--- src/rtl/booth4_seq_mult_ctrl_if.sv ---
// booth4_seq_mult_ctrl_if: operand/product valid-ready bundle for the sequential Booth-4 multiplier
interface booth4_seq_mult_ctrl_if #(parameter int WIDTH = 16);
  logic                   in_valid;
  logic                   in_ready;
  logic [WIDTH-1:0]       A;
  logic [WIDTH-1:0]       B;
  logic                   out_valid;
  logic                   out_ready;
  logic [2*WIDTH-1:0]     P;
  modport master(output in_valid, A, B, out_ready, input in_ready, out_valid, P);
  modport slave(input in_valid, A, B, out_ready, output in_ready, out_valid, P);
endinterface

--- src/rtl/booth4_seq_mult_ctrl.sv ---
// booth4_seq_mult_ctrl: sequential radix-4 Booth multiplier, one group per clock.
// Define BOOTH4_EARLY_TERM_EN to finish as soon as the remaining multiplier groups all decode to zero.
module booth4_seq_mult_ctrl #(
  parameter int WIDTH = 16,
  localparam int STEPS = WIDTH / 2,
  localparam int SW = $clog2(STEPS)
) (
  input  logic                 sys_clk,
  input  logic                 sys_rst,
  booth4_seq_mult_ctrl_if.slave bus,
  output logic                 busy,
  output logic [SW-1:0]        step_cnt
);
  typedef enum logic [1:0] {IDLE, CALC, DONE} state_t;
  state_t               state_q, state_d;
  logic [WIDTH-1:0]     a_q, a_d, b_q, b_d;
  logic [2*WIDTH-1:0]   acc_q, acc_d, p_q, p_d, pp_sh, acc_sum;
  logic [SW-1:0]        cnt_q, cnt_d;
  logic [2:0]           code;
  logic [WIDTH+1:0]     a1, a2, pp;
  logic                 fin;
  // Group i sees {B[2i+1],B[2i],B[2i-1]} with a zero appended below bit 0.
  always_comb begin
    code = 3'({b_q, 1'b0} >> {cnt_q, 1'b0});
    a1 = {{2{a_q[WIDTH-1]}}, a_q};
    a2 = {a_q[WIDTH-1], a_q, 1'b0};
    pp = (code == 3'b000 || code == 3'b111) ? '0 :
         code == 3'b011 ? a2 :
         code == 3'b100 ? -a2 :
         code[2] ? -a1 : a1;
    pp_sh = {{(WIDTH-2){pp[WIDTH+1]}}, pp} << {cnt_q, 1'b0};
    acc_sum = acc_q + pp_sh;
  end
`ifdef BOOTH4_EARLY_TERM_EN
  logic signed [WIDTH-1:0] hi;
  always_comb begin
    hi = $signed(b_q) >>> {cnt_q, 1'b1};
    fin = (cnt_q == SW'(STEPS-1)) || (hi == '0) || (&hi);
  end
`else
  assign fin = cnt_q == SW'(STEPS-1);
`endif
  always_comb begin
    state_d = state_q;
    a_d = a_q;
    b_d = b_q;
    acc_d = acc_q;
    cnt_d = cnt_q;
    p_d = p_q;
    case (state_q)
      IDLE: if (bus.in_valid) begin
        state_d = CALC;
        a_d = bus.A;
        b_d = bus.B;
        acc_d = '0;
        cnt_d = '0;
      end
      CALC: begin
        acc_d = acc_sum;
        if (fin) begin
          state_d = DONE;
          p_d = acc_sum;
        end else cnt_d = cnt_q + 1'b1;
      end
      DONE: if (bus.out_ready) state_d = IDLE;
      default: state_d = IDLE;
    endcase
  end
  always_ff @(posedge sys_clk) begin
    if (sys_rst) begin
      state_q <= IDLE;
      a_q <= '0;
      b_q <= '0;
      acc_q <= '0;
      cnt_q <= '0;
      p_q <= '0;
    end else begin
      state_q <= state_d;
      a_q <= a_d;
      b_q <= b_d;
      acc_q <= acc_d;
      cnt_q <= cnt_d;
      p_q <= p_d;
    end
  end
  assign bus.in_ready = state_q == IDLE;
  assign bus.out_valid = state_q == DONE;
  assign bus.P = p_q;
  assign busy = state_q != IDLE;
  assign step_cnt = cnt_q;
endmodule

--- src/flat_wrapper.sv ---
// flat-port wrapper written by rule: the top's interface ports become plain ports
module booth4_seq_mult_ctrl_flat 
#(
  parameter int WIDTH = 16,
  localparam int STEPS = WIDTH / 2,
  localparam int SW = $clog2(STEPS)
)
  (sys_clk, sys_rst, busy, step_cnt, bus_in_valid, bus_A, bus_B, bus_out_ready, bus_in_ready, bus_out_valid, bus_P);
  booth4_seq_mult_ctrl_if #(.WIDTH(WIDTH)) bus_i ();
  input  logic sys_clk;
  input  logic sys_rst;
  output logic busy;
  output logic [SW-1:0] step_cnt;
  input wire logic [$bits(bus_i.in_valid)-1:0] bus_in_valid;
  input wire logic [$bits(bus_i.A)-1:0] bus_A;
  input wire logic [$bits(bus_i.B)-1:0] bus_B;
  input wire logic [$bits(bus_i.out_ready)-1:0] bus_out_ready;
  output wire logic [$bits(bus_i.in_ready)-1:0] bus_in_ready;
  output wire logic [$bits(bus_i.out_valid)-1:0] bus_out_valid;
  output wire logic [$bits(bus_i.P)-1:0] bus_P;
  assign bus_i.in_valid = bus_in_valid;
  assign bus_i.A = bus_A;
  assign bus_i.B = bus_B;
  assign bus_i.out_ready = bus_out_ready;
  assign bus_in_ready = bus_i.in_ready;
  assign bus_out_valid = bus_i.out_valid;
  assign bus_P = bus_i.P;
  booth4_seq_mult_ctrl #(.WIDTH(WIDTH)) u_core (.sys_clk(sys_clk), .sys_rst(sys_rst), .bus(bus_i), .busy(busy), .step_cnt(step_cnt));
endmodule
--- config.mk ---
export PLATFORM = ihp-sg13g2
export DESIGN_NAME = booth4_seq_mult_ctrl_flat
export DESIGN_NICKNAME = d
export VERILOG_FILES = /design/src/rtl/booth4_seq_mult_ctrl_if.sv /design/src/rtl/booth4_seq_mult_ctrl.sv /design/src/flat_wrapper.sv
export SDC_FILE = /design/constraint.sdc
export NUM_CORES = 1
export LEC_CHECK = 0
export ABC_CLOCK_PERIOD_IN_PS = 4200
export BUFFER_PORTS_ARGS = -buffer_cell sg13g2_buf_2
export CAP_MARGIN = 20
export CORE_MARGIN = 25
export CORE_UTILIZATION = 50
export DETAILED_ROUTE_END_ITERATION = 10
export GPL_ROUTABILITY_DRIVEN = 0
export HOLD_SLACK_MARGIN = 0.05
export PLACE_DENSITY = 0.8
export SLEW_MARGIN = 25
export SYNTH_ARGS = -nofsm -noshare
export SYNTH_HDL_FRONTEND = slang
export SYNTH_SLANG_ARGS = --single-unit
--- constraint.sdc ---
create_clock -name sys_clk -period 4.2 [get_ports sys_clk]
set_input_delay 0.42 -clock sys_clk [delete_from_list [all_inputs] [get_ports sys_clk]]
set_output_delay 0.42 -clock sys_clk [all_outputs]
set_load 0.05 [all_outputs]
==> metrics.csv <==
stage,metric,value,unit
status,status,finished with violations,
status,violations,max-fanout violations,
detailed_routing,routed_wl,33.2,mm
floorplanning,initial_core_util,50.7,%
final_layout,layout.nets,1409,
sta,hold_slack,0.291,ns
pwr,ir_worst_vdd,3.46,mV
worst_setup_path,worst_setup_path_end_kind,register,
final_layout,post_route_cells_drive_above_1_share,9.26,%
detailed_routing,drtAntennaViolNets,0,
final_layout,post_layout_nonfiller_instances,1382,
yosys,synthCells,1166,
job,maxCapViolCount,0,
yosys,synth_comb_area_leader,simple AND/OR/NAND/NOR gates,
sta,slew_violations,0,
floorplanning,die_x,225,um
sta,min_period,4.00,ns
sta,relSlewSlack,65.9,%
detailed_routing,via_per_inst,6.39,
yosys,synth_top_area_share,32.1,%
pwr,leakage,0.874,uW
worst_setup_path,critPathKind,reg2reg,
yosys,synth_compound_area_share,18.9,%
yosys,yosysUniqueCellTypes,39,
sta,drv_fanout,1,
floorplanning,die_h,225,um
min_path,hold_class,in2reg,
yosys,seq_area_frac_synth,32.1,%
floorplanning,tap_cells,0,
worst_setup_path,crit_fanout,8,
yosys,synth_xor_xnor_area_share,5.09,%
clock_tree,clockRootBuffer,buf_8,
detailed_routing,num_vias,8831,
sta,worst_slew_pin_slew,0.855,ns
yosys,ys_top_cells_by_area,"dfrbpq_1 32%, nand2_1 7.6%, a21oi_1 7.2%, nor2_1 5.8%, o21ai_1 5.1%",
placement,dp_cells,1328,
final_layout,diodes,0,
clock_tree,worstSkewPairLatency,0.31,ns
global_routing,grt_max_degree,17,
placement,hpwl,26.2,mm
clock_tree,clock_path_buffers,2,
clock_tree,cts_max_level,4,
yosys,yosysWarningCount,1,
sta,skew,0.0143,ns
final_layout,final_cell_mix,"160 x nand2_1, 124 x nor2_1, 119 x a21oi_1",
global_routing,grt.overflow.total,0,
sta,setup_violations,0,
global_routing,grt_pass1_vias,8518,
clock_tree,ctsHoldBuffers,0,
placement,numPortBuffers,73,
yosys,avgSynthCellArea,13.2,um2
clock_tree,cts_made_buffers,17,
floorplanning,row_count,46,
pwr,power_density,153,nW/um2
clock_tree,cts_tree,built,
global_routing,track_usage,8.57,%
global_routing,antenna_found_initial,0,
detailed_routing,dr.pass1.iters,5,
yosys,ys_ff_latch,101,
detailed_routing,drt_iter0_drc,582,
sta,fmax,250,MHz
floorplanning,io_pins,74,
floorplanning,core_area,30400,um2
detailed_routing,drc_errors,0,
yosys,ys.flop_type,dfrbpq_1,
worst_setup_path,start_kind,register,
yosys,synthesis.area,15400,um2
worst_setup_path,arrival,4.18,ns
global_routing,grt_pass1_wl,52.6,mm
final_layout,area_growth,14.4,%
sta,period_share,95.2,%
sta,hold_violations,0,
floorplanning,die_area,50800,um2
yosys,synth_area_leader_cell,dfrbpq_1,
yosys,yosys.area_share.simple,28.8,%
yosys,muxShareOfSynthArea,6.58,%
clock_tree,cts_sinks,101,
worst_setup_path,cp.required,4.38,ns
final_layout,final_common_cell,nand2_1,
clock_tree,clkSlewWorstSetupHoldPaths,0.03,ns
detailed_routing,wl_per_cell,24.0,um
## power breakdown
group | switching, uW | total, uW | internal (uW)
clock network | 301 | 880 | 579
logic | 273 | 444 | 171
registers | 23.6 | 1360 | 1340
total | 597 | 2690 | 2090
## final cells by class
type / instances / area, um2
repair buffers: 202 / 1630
multi-input cells: 900 / 9220
clock inverters: 11 / 59.9
fillers: 1709 / 12800
tie cells: 101 / 733
flip-flops and latches: 101 / 4950
clock buffers: 17 / 749
inverters: 50 / 274
## cell usage after synthesis (20+ instances only)
library cell  number
a21o_1            22
a21oi_1          123
a22oi_1           42
and2_1            30
and3_1            21
buf_1             88
dfrbpq_1         101
inv_1             49
mux2_1            20
nand2_1          161
nand3_1           39
nand4_1           24
nor2_1           124
nor3_1            39
o21ai_1           87
xnor2_1           41
## stage by stage
stage                     power, uW  cell area, um2  worst slack [ns]  utilization (%)  TNS (ns)
after floorplan                1700           16100             0.384                -         0
after detailed placement       1790           16500           -0.0876             54.4    -0.126
after global routing           2790           17600           -0.0459             58.0   -0.0487
after CTS                      2690           17400            0.0146             57.2         0
final                          2690           17600             0.201             58.0         0
after global placement         1780           16500             0.130             54.4         0
## final timing paths
| path | slack, ns | cells after the start | endpoint | from |
|---|---|---|---|---|
| worst max-delay path | 0.20 | 27 | u_core.acc_q[31] | u_core.step_cnt[0] |
| worst min-delay path | 0.29 | 3 | u_core.a_q[2] | bus_A[2] |
| worst max register to register | 0.20 | 27 | u_core.acc_q[31] | u_core.step_cnt[0] |
| worst min register to register | 0.29 | 2 | u_core.bus.P[6] | u_core.bus.P[6] |
## cell families (layout without fill, tap and decap cells)
| logic type | after synthesis | count (layout) |
|---|---|---|
| and+or+nand+nor | 515 | 515 |
| buffers and inverters | 164 | 280 |
| other | 1 | 101 |
| muxes | 38 | 38 |
| xor gates and xnor gates | 54 | 54 |
| AOI/OAI and AO/OA | 293 | 293 |
| DFF | 101 | 101 |
## critical path, stage by stage, from the launching register on
cell	delay, ns
dfrbpq_2	0.25
buf_2	0.14
mux4_1	0.24
mux2_2	0.18
buf_2	0.13
buf_2	0.12
nor3_1	0.12
a22oi_1	0.10
and3_2	0.14
a21oi_2	0.13
a221oi_1	0.11
buf_2	0.13
buf_1	0.09
a221oi_1	0.17
o21ai_1	0.11
and2_1	0.09
o21ai_1	0.10
nand4_1	0.18
nand4_1	0.07
buf_2	0.10
a221oi_1	0.10
nor3_2	0.21
a21oi_2	0.11
nor2_2	0.12
a21oi_2	0.12
a221oi_1	0.23
mux2_1	0.21
a21oi_1	0.06
## what timing repair did
action / in CTS / in global routing
pin swaps: 3 / 14
setup buffers: 6 / 20
resized for setup: 0 / 19
setup endpoints to repair: 3 / 12
## flip-flops by register name (all words and copies together), names as in the netlist
register         cells
u_core.acc_q        32
u_core.bus.P        32
u_core.a_q          16
u_core.b_q          16
u_core.step_cnt      3
u_core.state_q       2
## layer usage
metal	track usage [%]	vias up	wire length [um]
Metal2	20.9	4030	16100
Metal5	0	-	34
Metal1	-	4461	-
Metal4	0.0429	6	1970
Metal3	14.0	334	15100
Power figures use the tool's default switching activity.
